### src/rtl/pipe_ctrl_pkg.sv
// ---------------------------------------------------------------------------
// pipe_ctrl_pkg
//  Shared types and constants for the 5-stage pipeline hazard controller.
//    vec_state_t : states of the multi-cycle vector-op tracker
//    op_type_t   : hazard action selected for the current cycle
//    pipe_ctl_t  : PC enable plus the pipe-register enable/flush bundle
//    ctl_for()   : maps an action onto the enable/flush bundle
// ---------------------------------------------------------------------------
package pipe_ctrl_pkg;

   // Width of the vector occupancy down-counter; VEC_CYCLES may be up to 255.
   localparam int VEC_CNT_W = 8;

   typedef enum logic [1:0] {
      ST_IDLE = 2'd0,
      ST_BUSY = 2'd1,
      ST_LAST = 2'd2
   } vec_state_t;

   // Resolved action for one cycle, highest priority first.
   typedef enum logic [2:0] {
      OP_RUN       = 3'd0,
      OP_EXT_STALL = 3'd1,
      OP_VEC_STALL = 3'd2,
      OP_BRANCH    = 3'd3,
      OP_LOAD_USE  = 3'd4
   } op_type_t;

   typedef struct packed {
      logic pc_en;
      logic en_if_id;
      logic en_id_ex;
      logic en_ex_mem;
      logic en_mem_wb;
      logic flush_if_id;
      logic flush_id_ex;
      logic flush_ex_mem;
   } pipe_ctl_t;

   localparam pipe_ctl_t PIPE_RUN = '{
      pc_en: 1'b1, en_if_id: 1'b1, en_id_ex: 1'b1, en_ex_mem: 1'b1, en_mem_wb: 1'b1,
      flush_if_id: 1'b0, flush_id_ex: 1'b0, flush_ex_mem: 1'b0
   };

   function automatic pipe_ctl_t ctl_for(input op_type_t op);
      pipe_ctl_t c;
      c = PIPE_RUN;
      case (op)
         OP_EXT_STALL: begin
            // Whole pipe frozen; nothing is cleared.
            c = '0;
         end
         OP_VEC_STALL: begin
            // Keep the vector op in EX, let MEM/WB drain, feed a bubble into MEM.
            c.pc_en        = 1'b0;
            c.en_if_id     = 1'b0;
            c.en_id_ex     = 1'b0;
            c.en_ex_mem    = 1'b0;
            c.flush_ex_mem = 1'b1;
         end
         OP_BRANCH: begin
            // Squash the two wrong-path instructions behind the branch.
            c.flush_if_id = 1'b1;
            c.flush_id_ex = 1'b1;
         end
         OP_LOAD_USE: begin
            // Hold the consumer in ID for one cycle, bubble into EX.
            c.pc_en       = 1'b0;
            c.en_if_id    = 1'b0;
            c.en_id_ex    = 1'b0;
            c.flush_id_ex = 1'b1;
         end
         default: c = PIPE_RUN;
      endcase
      return c;
   endfunction

endpackage

### src/rtl/pipe_hazard_ctrl_sat_counter.sv
// ---------------------------------------------------------------------------
// sat_counter
//  Saturating up-counter for hazard statistics.
//    CLK     : clock
//    RST     : synchronous active-high clear
//    inc_i   : count one event this cycle
//    hold_i  : freeze the counter (overrides inc_i)
//    count_o : current count, sticks at all-ones
// ---------------------------------------------------------------------------
module sat_counter #(
   parameter int W = 16
) (
   input  logic         CLK,
   input  logic         RST,
   input  logic         inc_i,
   input  logic         hold_i,
   output logic [W-1:0] count_o
);

   logic [W-1:0] count_reg;

   always_ff @(posedge CLK) begin
      if (RST) begin
         count_reg <= '0;
      end else if (inc_i && !hold_i && (count_reg != '1)) begin
         count_reg <= count_reg + W'(1);
      end
   end

   assign count_o = count_reg;

endmodule

### src/rtl/pipe_hazard_ctrl.sv
// ---------------------------------------------------------------------------
// pipe_hazard_ctrl
//  Pipeline control for the 5-stage scalar/vector ASIP. Produces PC enable and
//  the enable/flush controls of the IF/ID, ID/EX, EX/MEM and MEM/WB registers,
//  resolving (highest first) external memory stalls, multi-cycle vector ops in
//  EX, taken-branch flushes and load-use hazards. Outputs are combinational
//  from registered state plus current inputs.
//  Ports:
//    CLK, RST                     : clock, synchronous active-high reset
//    stall_i                      : memory not ready, freezes everything
//    A1_ID_i, A2_ID_i, UseA*_ID_i : ID-stage source registers and use flags
//    A3_EX_i, RegFile_WE_EX_i     : EX-stage destination and write enable
//    WBSelect_EX_i                : EX instruction is a load
//    VecMulti_EX_i                : EX holds a multi-cycle vector op
//    BranchTaken_EX_i             : branch in EX resolved taken
//    PC_enable_o, enable_*_o      : PC / pipe-register enables
//    flush_*_o                    : pipe-register bubble insertion
//    busy_o                       : vector tracker not idle
//    stall_cnt_o, flush_cnt_o     : saturating hazard statistics
// ---------------------------------------------------------------------------
module pipe_hazard_ctrl
   import pipe_ctrl_pkg::*;
#(
   parameter int REG_W      = 4,
   parameter int VEC_CYCLES = 4,
   parameter int CNT_W      = 16
) (
   input  logic             CLK,
   input  logic             RST,
   input  logic             stall_i,
   input  logic [REG_W-1:0] A1_ID_i,
   input  logic [REG_W-1:0] A2_ID_i,
   input  logic             UseA1_ID_i,
   input  logic             UseA2_ID_i,
   input  logic [REG_W-1:0] A3_EX_i,
   input  logic             RegFile_WE_EX_i,
   input  logic             WBSelect_EX_i,
   input  logic             VecMulti_EX_i,
   input  logic             BranchTaken_EX_i,
   output logic             PC_enable_o,
   output logic             enable_IF_ID_o,
   output logic             enable_ID_EX_o,
   output logic             enable_EX_MEM_o,
   output logic             enable_MEM_WB_o,
   output logic             flush_IF_ID_o,
   output logic             flush_ID_EX_o,
   output logic             flush_EX_MEM_o,
   output logic             busy_o,
   output logic [CNT_W-1:0] stall_cnt_o,
   output logic [CNT_W-1:0] flush_cnt_o
);

   // Remaining BUSY cycles loaded on entry: the entry cycle and the LAST
   // cycle are not counted, hence VEC_CYCLES-2.
   localparam int VEC_LOAD = (VEC_CYCLES > 2) ? (VEC_CYCLES - 2) : 0;

   vec_state_t           state_reg, state_next;
   logic [VEC_CNT_W-1:0] cnt_reg, cnt_next;

   op_type_t  op;
   pipe_ctl_t ctl;
   logic      load_use;
   logic      vec_stall;
   logic      stall_inc;
   logic      flush_inc;

   // ALU-to-ALU dependencies are forwarded; only a load feeding ID stalls.
   assign load_use = RegFile_WE_EX_i && WBSelect_EX_i &&
                     ((UseA1_ID_i && (A1_ID_i == A3_EX_i)) ||
                      (UseA2_ID_i && (A2_ID_i == A3_EX_i)));

   always_ff @(posedge CLK) begin
      if (RST) begin
         state_reg <= ST_IDLE;
         cnt_reg   <= '0;
      end else begin
         state_reg <= state_next;
         cnt_reg   <= cnt_next;
      end
   end

   always_comb begin
      state_next = state_reg;
      cnt_next   = cnt_reg;
      vec_stall  = 1'b0;
      op         = OP_RUN;

      if (RST) begin
         // Pipe registers clear themselves; leave them free-running.
         op = OP_RUN;
      end else if (stall_i) begin
         // Frozen: tracker holds, EX contents are re-evaluated after release.
         op = OP_EXT_STALL;
      end else begin
         case (state_reg)
            ST_IDLE: begin
               if (VecMulti_EX_i && (VEC_CYCLES > 1)) begin
                  vec_stall  = 1'b1;
                  cnt_next   = VEC_CNT_W'(VEC_LOAD);
                  state_next = (VEC_CYCLES > 2) ? ST_BUSY : ST_LAST;
               end
            end
            ST_BUSY: begin
               vec_stall = 1'b1;
               cnt_next  = cnt_reg - VEC_CNT_W'(1);
               if (cnt_reg == VEC_CNT_W'(1)) begin
                  state_next = ST_LAST;
               end
            end
            ST_LAST: begin
               // Final EX cycle of the op; it advances to MEM at this edge.
               state_next = ST_IDLE;
            end
            default: begin
               state_next = ST_IDLE;
            end
         endcase

         if (vec_stall) begin
            op = OP_VEC_STALL;
         end else if (BranchTaken_EX_i) begin
            op = OP_BRANCH;
         end else if (load_use) begin
            op = OP_LOAD_USE;
         end
      end
   end

   assign ctl       = ctl_for(op);
   assign stall_inc = (op == OP_VEC_STALL) || (op == OP_LOAD_USE);
   assign flush_inc = (op == OP_BRANCH);

   assign PC_enable_o     = ctl.pc_en;
   assign enable_IF_ID_o  = ctl.en_if_id;
   assign enable_ID_EX_o  = ctl.en_id_ex;
   assign enable_EX_MEM_o = ctl.en_ex_mem;
   assign enable_MEM_WB_o = ctl.en_mem_wb;
   assign flush_IF_ID_o   = ctl.flush_if_id;
   assign flush_ID_EX_o   = ctl.flush_id_ex;
   assign flush_EX_MEM_o  = ctl.flush_ex_mem;
   assign busy_o          = (state_reg != ST_IDLE);

   sat_counter #(.W(CNT_W)) u_stall_cnt (
      .CLK     (CLK),
      .RST     (RST),
      .inc_i   (stall_inc),
      .hold_i  (stall_i),
      .count_o (stall_cnt_o)
   );

   sat_counter #(.W(CNT_W)) u_flush_cnt (
      .CLK     (CLK),
      .RST     (RST),
      .inc_i   (flush_inc),
      .hold_i  (stall_i),
      .count_o (flush_cnt_o)
   );

endmodule
### config.mk
export PLATFORM = ihp-sg13g2
export DESIGN_NAME = pipe_hazard_ctrl
export DESIGN_NICKNAME = d
export VERILOG_FILES = /design/src/rtl/pipe_ctrl_pkg.sv /design/src/rtl/pipe_hazard_ctrl_sat_counter.sv /design/src/rtl/pipe_hazard_ctrl.sv
export SDC_FILE = /design/constraint.sdc
export NUM_CORES = 1
export LEC_CHECK = 0
export BUFFER_PORTS_ARGS = -buffer_cell sg13g2_buf_2
export CAP_MARGIN = 20
export CORE_UTILIZATION = 59
export CTS_CLUSTER_SIZE = 5
export DETAILED_ROUTE_END_ITERATION = 7
export HOLD_SLACK_MARGIN = 0.05
export PLACE_DENSITY = 0.95
export SLEW_MARGIN = 15
export SYNTH_ARGS = -nofsm -noshare
export SYNTH_HDL_FRONTEND = slang
export SYNTH_SLANG_ARGS = --single-unit
export TNS_END_PERCENT = 50
### constraint.sdc
create_clock -name CLK -period 2.1 [get_ports CLK]
set_input_delay 0.42 -clock CLK [delete_from_list [all_inputs] [get_ports CLK]]
set_output_delay 0.42 -clock CLK [all_outputs]
set_load 0.03 [all_outputs]
==> results.txt, run 1 <==
input/output buffers = 61
syn avg cell area = 15.3 µm²
NumNets Final = 424
status = completed
Ys Warns = 1
post_cts resized = 0
Static Leak = 0.134 µW
total power = 1610 µW
I/O pin cnt = 62
die area = 14700 µm²
RePlAce Congestion = 0.520
Final Cycle Share = 80.3%
most instantiated cells after synthesis = dfrbpq_1 (42), nor2_1 (33), inv_1 (29)
CTS root buffer = buf_4
Worst setup SP type = input port
reg2reg setup slack = 0.63 ns
setup TNS = 0 ns
# Taps = 0
Mapped Area = 4400 µm²
share of cells above drive strength 1 = 17.7%
cells after synthesis = 287
vias in the first global route = 2224
count leader, synth = dfrbpq_1
Fin Hold WS = 0.325 ns
RSZ-0062 raised after global routing = false
Post-synth top flop = dfrbpq_1
Synth area leader = dfrbpq_1
fin crit period = 1.69 ns
total CTS buffers = 9
DRC violations left = 0
Seq/Total Area, Yosys = 46.8%
post-route ant nets = 0
skew final = 0.00708 ns
largest cells by area after synthesis = dfrbpq_1 (47%), nor2_1 (5.4%), a21o_1 (4.9%)
Worst Hold Depth = 2
Total GRT Usage = 8.00%
Post-CTS Hold Buffers = 0
WP data required = 1.68 ns
Finish-stage setup viols = 0
Area growth, synth to finish = 22.9%
Max-cap violations = 0
clock insertion delay at the later pin of the skew report = 0.23 ns
largest net degree at the start of global routing = 9
Vias/cell = 5.54
Vias = 2253
setup bufs post-CTS = 0
HP Class = flip-flop to flip-flop
# clock sinks = 42
Initial Util = 61.5%
Rel. slew slack = 87.3%
antenna cells = 0
CTS tree = done
Worst-Margin Slew = 0.318 ns
Core ar. = 7150 µm²
initial DRC count = 119
clock-pin slew on the worst setup and hold paths = 0.05 ns
first-pass GRT wire length = 13.2 mm
total gr overflow = 0
fmax = 593 MHz
Detailed Place HPWL = 6.82 mm
synth unique cells = 31
Slew Viols, Final = 0
Fin. Hold Viols = 0
Critical Path AT = 1.27 ns
H-tree Lvls = 3
crit end category = primary output
Reg2Reg Depth = 8
PwrDens = 298 nW/µm²
pins over their fanout limit = 0
# rows = 22
Setup Crit Path Kind = input port to primary output
post-synth top area share = 46.8%
initial antenna violation count = 0
Pre-antenna DRT Iters = 4
Max Fanout on Critical Path = 7
maximum VDD drop = 3370 µV
DR WL/cell = 20.6 µm
total wire length = 8.39 mm
Die X = 121 µm
die height = 121 µm
#FFs+latches synth = 42
Max Buffers Root-to-Sink = 2
==> critical path, stage by stage <==
cell and delay, ns:
buf_2 0.06, or2_1 0.13, a21oi_2 0.13, nand2_1 0.22, buf_1 0.15, inv_1 0.04
buf_2 0.11
==> area by class of cell <==
class | instances | area, µm²
clock buffers | 9 | 131
clock inverters | 6 | 32.7
fillers | 320 | 1740
inverters | 29 | 158
multi-input cells | 204 | 2070
flip-flops and latches | 42 | 2060
tie cells | 42 | 305
repair buffers | 75 | 655
==> stage by stage <==
stage	util, %	worst slack, ns	area (µm²)	instances
finish	75.6	0.414	5410	407
global route	75.6	0.324	5410	407
CTS	75.6	0.417	5410	407
detailed placement	73.4	0.343	5240	392
global placement	73.4	0.421	5240	392
floorplan	-	0.0581	4690	328
==> where the power goes <==
group | total, µW | internal [µW] | switching (µW)
Combinational | 141 | 55.9 | 85.3
Sequential | 1110 | 1100 | 11.6
Clock | 352 | 166 | 186
Total | 1610 | 1330 | 283
==> per-layer routing <==
metal   GRT usage, %  vias to the layer above  wire, µm
Metal5             0                        -         0
Metal4             0                        0       233
Metal3          11.4                       52      3330
Metal2          21.8                      988      4830
Metal1             -                     1213         -
==> cell families (layout without fill, tap and decap cells) <==
group           count (synthesis)  count (layout)  synth area share [%]
mux                             1               1                 0.413
buf+inv                        40             119                  6.03
other cells                     1              42                 0.165
flops                          42              42                  46.8
simple gates                  126             126                  26.4
xor+xnor                       20              20                  6.60
compound gates                 57              57                  13.6
==> path summary, 6_finish.rpt <==
| path | from | end |
|---|---|---|
| worst max-delay path | VecMulti_EX_i | flush_IF_ID_o |
| worst min-delay path | u_stall_cnt.count_o[14] | u_stall_cnt.count_o[14] |
| worst max register to register | state_reg[0] | u_stall_cnt.count_o[13] |
| worst min register to register | u_stall_cnt.count_o[14] | u_stall_cnt.count_o[14] |
==> cells in the final DEF, fill, tap and decap left out, drive strengths merged <==
| cell type | instances |
|---|---|
| a21o | 17 |
| a21oi | 24 |
| a221oi | 1 |
| a22oi | 5 |
| and2 | 4 |
| and3 | 3 |
| and4 | 8 |
| buf | 84 |
| dfrbpq | 42 |
| inv | 35 |
| mux2 | 1 |
| nand2 | 11 |
| nand2b | 5 |
| nand3 | 18 |
| nand4 | 7 |
| nor2 | 33 |
| nor2b | 5 |
| nor3 | 20 |
| nor4 | 4 |
| o21ai | 10 |
| or2 | 5 |
| or3 | 1 |
| or4 | 2 |
| tiehi | 42 |
| xnor2 | 13 |
| xor2 | 7 |
Note: power is estimated with default switching activity, not from simulation.
==> run 2: changes to the inputs <==
--- a/config.mk
+++ b/config.mk
@@ -7,11 +7,11 @@
 export LEC_CHECK = 0
 export BUFFER_PORTS_ARGS = -buffer_cell sg13g2_buf_2
 export CAP_MARGIN = 20
-export CORE_UTILIZATION = 59
+export CORE_UTILIZATION = 55
 export CTS_CLUSTER_SIZE = 5
 export DETAILED_ROUTE_END_ITERATION = 7
 export HOLD_SLACK_MARGIN = 0.05
-export PLACE_DENSITY = 0.95
+export PLACE_DENSITY = 0.91
 export SLEW_MARGIN = 15
 export SYNTH_ARGS = -nofsm -noshare
 export SYNTH_HDL_FRONTEND = slang
==> constraint.sdc (replaced) <==
create_clock -name CLK -period 1.7 [get_ports CLK]
set_input_delay 0.34 -clock CLK [delete_from_list [all_inputs] [get_ports CLK]]
set_output_delay 0.34 -clock CLK [all_outputs]
set_load 0.03 [all_outputs]
==> results.txt, run 2 (synthesis gave the netlist of run 1 again) <==
first-pass GRT wire length = 13.5 mm
clock insertion delay at the later pin of the skew report = 0.22 ns
Setup Crit Path Kind = flip-flop to primary output
RSZ-0062 raised after global routing = false
CTS root buffer = buf_4
Final Cycle Share = 89.3%
Worst-Margin Slew = 0.295 ns
Fin. Hold Viols = 0
Max Buffers Root-to-Sink = 2
Vias = 2223
Max Fanout on Critical Path = 4
# rows = 23
antenna cells = 0
final design utilization = 70.4%
PwrDens = 365 nW/µm²
WP data required = 1.36 ns
Rel. slew slack = 88.2%
DR WL/cell = 20.7 µm
Critical Path AT = 1.18 ns
initial DRC count = 124
Detailed Place HPWL = 6.83 mm
initial antenna violation count = 0
vias in the first global route = 2233
share of cells above drive strength 1 = 18.4%
NumNets Final = 425
Post-CTS Hold Buffers = 0
total wire length = 8.43 mm
DRC violations left = 0
Core ar. = 7720 µm²
clock-pin slew on the worst setup and hold paths = 0.04 ns
Total GRT Usage = 7.68%
total gr overflow = 0
RePlAce Congestion = 0.506
fin crit period = 1.52 ns
most frequent cells in the layout = buf_2 (61), dfrbpq_1 (42), tiehi (42)
worst setup margin = 0.182 ns
commonest non-fill, non-tap cell in the layout = buf_2
post_cts resized = 0
# clock sinks = 42
setup TNS = 0 ns
maximum VDD drop = 2310 µV
input/output buffers = 61
pins over their fanout limit = 0
Vias/cell = 5.45
Worst setup SP type = flip-flop
Finish-stage setup viols = 0
I/O pin cnt = 62
post-route ant nets = 0
Max-cap violations = 0
Static Leak = 0.163 µW
Pre-antenna DRT Iters = 4
skew final = 0.00550 ns
HP Class = input port to flip-flop
status = completed
fmax = 659 MHz
die area = 15500 µm²
crit end category = primary output
die height = 124 µm
H-tree Lvls = 3
total CTS buffers = 9
Initial Util = 56.9%
Slew Viols, Final = 0
setup bufs post-CTS = 0
# Taps = 0
total power = 1980 µW
Area growth, synth to finish = 23.7%
largest net degree at the start of global routing = 9
CTS tree = done
Die X = 124 µm
DP Worst Slack = 0.0504 ns
## run 2: through the flow
step	hold WS [ns]	area [µm²]	instances
finish	0.290	5440	408
global route	0.276	5440	408
CTS	0.279	5440	408
detailed placement	0.311	5270	393
global placement	0.302	5270	393
floorplan	0.285	4700	328
## run 2: worst paths after layout
kind                                    from                     end  slack [ns]  depth (start not counted)
worst max register to register  state_reg[0]  u_stall_cnt.count_o[8]        0.25                          8
worst min register to register    cnt_reg[4]              cnt_reg[4]        0.32                          2
worst min-delay path                     RST            state_reg[0]        0.29                          2
worst max-delay path            state_reg[0]           flush_ID_EX_o        0.18                          5
## run 2: final cells by class
cell class	instances	area [µm²]
clock buffers	9	131
fillers	394	2280
inverters	29	158
multi-input cells	204	2080
tie cells	42	305
clock inverters	6	32.7
repair buffers	76	679
flip-flops and latches	42	2060
## run 2: critical path, stage by stage, from the launching register on
cell and delay [ns]:
dfrbpq_1 0.18, or2_1 0.14, a21oi_2 0.12, nand4_1 0.20, o21ai_1 0.16, buf_2 0.15
## run 2: layer usage
layer   vias to the layer above  GRT usage, %  routed length (µm)
Metal4                        0             0                 415
Metal2                      942          22.0                4780
Metal5                        -             0                   0
Metal3                       67          10.3                3230
Metal1                     1214             -                   -
## run 2: where the power goes
part           switching [µW]  internal (µW)  total [µW]
Combinational             105           72.7         177
Sequential               14.0           1360        1380
Clock                     225            205         430
Total                     344           1640        1980
==> run 3: changes to the inputs <==
--- a/config.mk
+++ b/config.mk
@@ -11,9 +11,10 @@
 export CTS_CLUSTER_SIZE = 5
 export DETAILED_ROUTE_END_ITERATION = 7
 export HOLD_SLACK_MARGIN = 0.05
-export PLACE_DENSITY = 0.91
+export PLACE_DENSITY = 0.9
 export SLEW_MARGIN = 15
 export SYNTH_ARGS = -nofsm -noshare
 export SYNTH_HDL_FRONTEND = slang
+export SYNTH_HIERARCHICAL = 1
 export SYNTH_SLANG_ARGS = --single-unit
 export TNS_END_PERCENT = 50
==> results.txt, run 3 <==
crit end category = flip-flop
Fin. Hold Viols = 0
total gr overflow = 0
Critical Path AT = 1.77 ns
largest net degree at the start of global routing = 9
H-tree Lvls = 3
WP data required = 1.82 ns
DRC violations left = 0
Switch Pwr = 363 µW
first-pass GRT wire length = 13.9 mm
total power = 2010 µW
Pint = 1650 µW
status = completed
# rows = 23
Final Cycle Share = 96.9%
RePlAce Congestion = 0.540
fmax = 607 MHz
PwrDens = 352 nW/µm²
reg2reg setup slack = 0.15 ns
# clock sinks = 42
Largest stage delay, worst path = 0.19 ns
post-route ant nets = 0
Static Leak = 0.165 µW
#FFs+latches synth = 42
Slowest cell on crit path = o21ai_1
Vias = 2467
Slew Viols, Final = 0
DP Worst Slack = -0.178 ns
Layout Cells excl Fill = 430
NumNets Final = 447
DR WL/cell = 20.5 µm
post-synth top area share = 44.5%
CTS tree = done
antenna cells = 0
I/O pin cnt = 62
Worst-Margin Slew = 0.288 ns
Max-cap violations = 0
Area growth, synth to finish = 23.7%
Total GRT Usage = 7.71%
vias in the first global route = 2383
syn avg cell area = 15.6 µm²
most instantiated cells after synthesis = dfrbpq_1 (42), nor2_1 (33), nor3_1 (29)
worst setup margin = 0.0523 ns
HP Class = input port to flip-flop
input/output buffers = 61
synth unique cells = 34
fin crit period = 1.65 ns
Ys Warns = 5
Top cell by count, worst path = nor3_1
post_cts resized = 0
initial DRC count = 81
maximum VDD drop = 4070 µV
Initial Util = 58.3%
Post-CTS Hold Buffers = 0
skew final = 0.00474 ns
Rel. slew slack = 88.5%
pins over their fanout limit = 0
initial antenna violation count = 0
Detailed Place HPWL = 7.01 mm
Post-synth top flop = dfrbpq_1
clock-pin slew on the worst setup and hold paths = 0.05 ns
Core ar. = 7930 µm²
CP top delay family = simple AND/OR/NAND/NOR gates
Finish-stage setup viols = 0
Worst setup SP type = input port
share of cells above drive strength 1 = 19.3%
FILL cells = 383
CTS root buffer = buf_4
worst-path cell chain = buf_2, xor2_1, nor3_1, a22oi_1, o21ai_1, nand3b_1, buf_1, or3_2, nor3_1, mux2_1
Max Buffers Root-to-Sink = 2
total wire length = 8.82 mm
cells after synthesis = 297
clock insertion delay at the later pin of the skew report = 0.23 ns
switching part of the total = 18.0%
count leader, synth = dfrbpq_1
Max Fanout on Critical Path = 3
sequential cell fraction of total power = 68.5%
Mapped Area = 4620 µm²
Bufs and invs on worst path = 2
die area = 16000 µm²
Vias/cell = 5.74
setup bufs post-CTS = 0
commonest non-fill, non-tap cell in the layout = buf_2
dpl cells = 412
setup TNS = 0 ns
die height = 127 µm
Pre-antenna DRT Iters = 4
Die X = 127 µm
Seq/Total Area, Yosys = 44.5%
combinational power share = 9.7%
most frequent cells in the layout = buf_2 (61), dfrbpq_1 (42), tiehi (42)
largest cells by area after synthesis = dfrbpq_1 (45%), nor3_1 (5.7%), nor2_1 (5.2%)
Setup Crit Path Kind = input port to flip-flop
Synth area leader = dfrbpq_1
total CTS buffers = 9
# Taps = 0
Clock power frac = 21.8%
-- run 3: cell count changes after synthesis, moves of 3 or more --
cell / previous run / this run
nand3_1: 18 / 9
a21o_1: 17 / 1
nor3_1: 19 / 29
nand4_1: 7 / 11
buf_1: 7 / 10
mux2_1: 1 / 12
and2_1: 4 / 12
a221oi_1: 1 / 4
xnor2_1: 13 / 3
inv_1: 29 / 18
and3_1: 3 / 8
nor2b_1: 5 / 14
or2_2: 0 / 3
nor4_2: 0 / 3
-- run 3: kinds of logic (layout without fill, tap and decap cells) --
group / Yosys count / count (layout) / synth area share [%]
multiplexers: 12 / 12 / 4.71
XOR/XNOR: 12 / 12 / 3.77
AND/OR/NAND/NOR: 158 / 158 / 33.2
flip-flops: 42 / 42 / 44.5
buffers and inverters: 29 / 123 / 4.67
other: 3 / 42 / 0.471
AO/OA/AOI/OAI: 41 / 41 / 8.71
-- run 3: final timing paths --
| check | endpoint | start | cells past startpoint |
|---|---|---|---|
| worst max-delay path | u_stall_cnt/count_o[7] | A3_EX_i[2] | 10 |
| worst min-delay path | state_reg[0] | RST | 2 |
| worst max register to register | u_stall_cnt/count_o[7] | state_reg[0] | 9 |
| worst min register to register | u_stall_cnt/count_o[5] | u_stall_cnt/count_o[5] | 2 |
-- run 3: per-stage QoR --
| step | hold slack (ns) | cell area [µm²] | utilization, % |
|---|---|---|---|
| after floorplan | 0.292 | 4910 | - |
| after global placement | 0.299 | 5530 | 69.8 |
| after detailed placement | 0.304 | 5530 | 69.8 |
| after CTS | 0.246 | 5700 | 71.9 |
| after global routing | 0.237 | 5720 | 72.1 |
| final | 0.258 | 5720 | 72.1 |
-- run 3: final cells by class --
| type | count | area, µm² | area share, % |
|---|---|---|---|
| sequential | 42 | 2060 | 36.0 |
| clock inverter | 6 | 32.7 | 0.571 |
| multi-input combinational | 223 | 2330 | 40.8 |
| clock buffer | 9 | 131 | 2.28 |
| tie | 42 | 305 | 5.33 |
| inverter | 18 | 98.0 | 1.71 |
| timing repair buffer | 90 | 764 | 13.4 |
-- run 3: power by group through the flow --
| stage | Sequential (µW) | Clock, µW | Combinational (µW) |
|---|---|---|---|
| after floorplan | 1390 | 0 | 137 |
| after global placement | 1400 | 0 | 184 |
| after detailed placement | 1400 | 0 | 190 |
| after CTS | 1380 | 451 | 192 |
| after global routing | 1380 | 490 | 214 |
| final | 1380 | 438 | 195 |
-- run 3: layer usage --
metal / GRT usage [%] / wire length [µm]
Metal5: 0 / 0
Metal4: 0.297 / 377
Metal2: 20.5 / 4870
Metal3: 11.2 / 3570
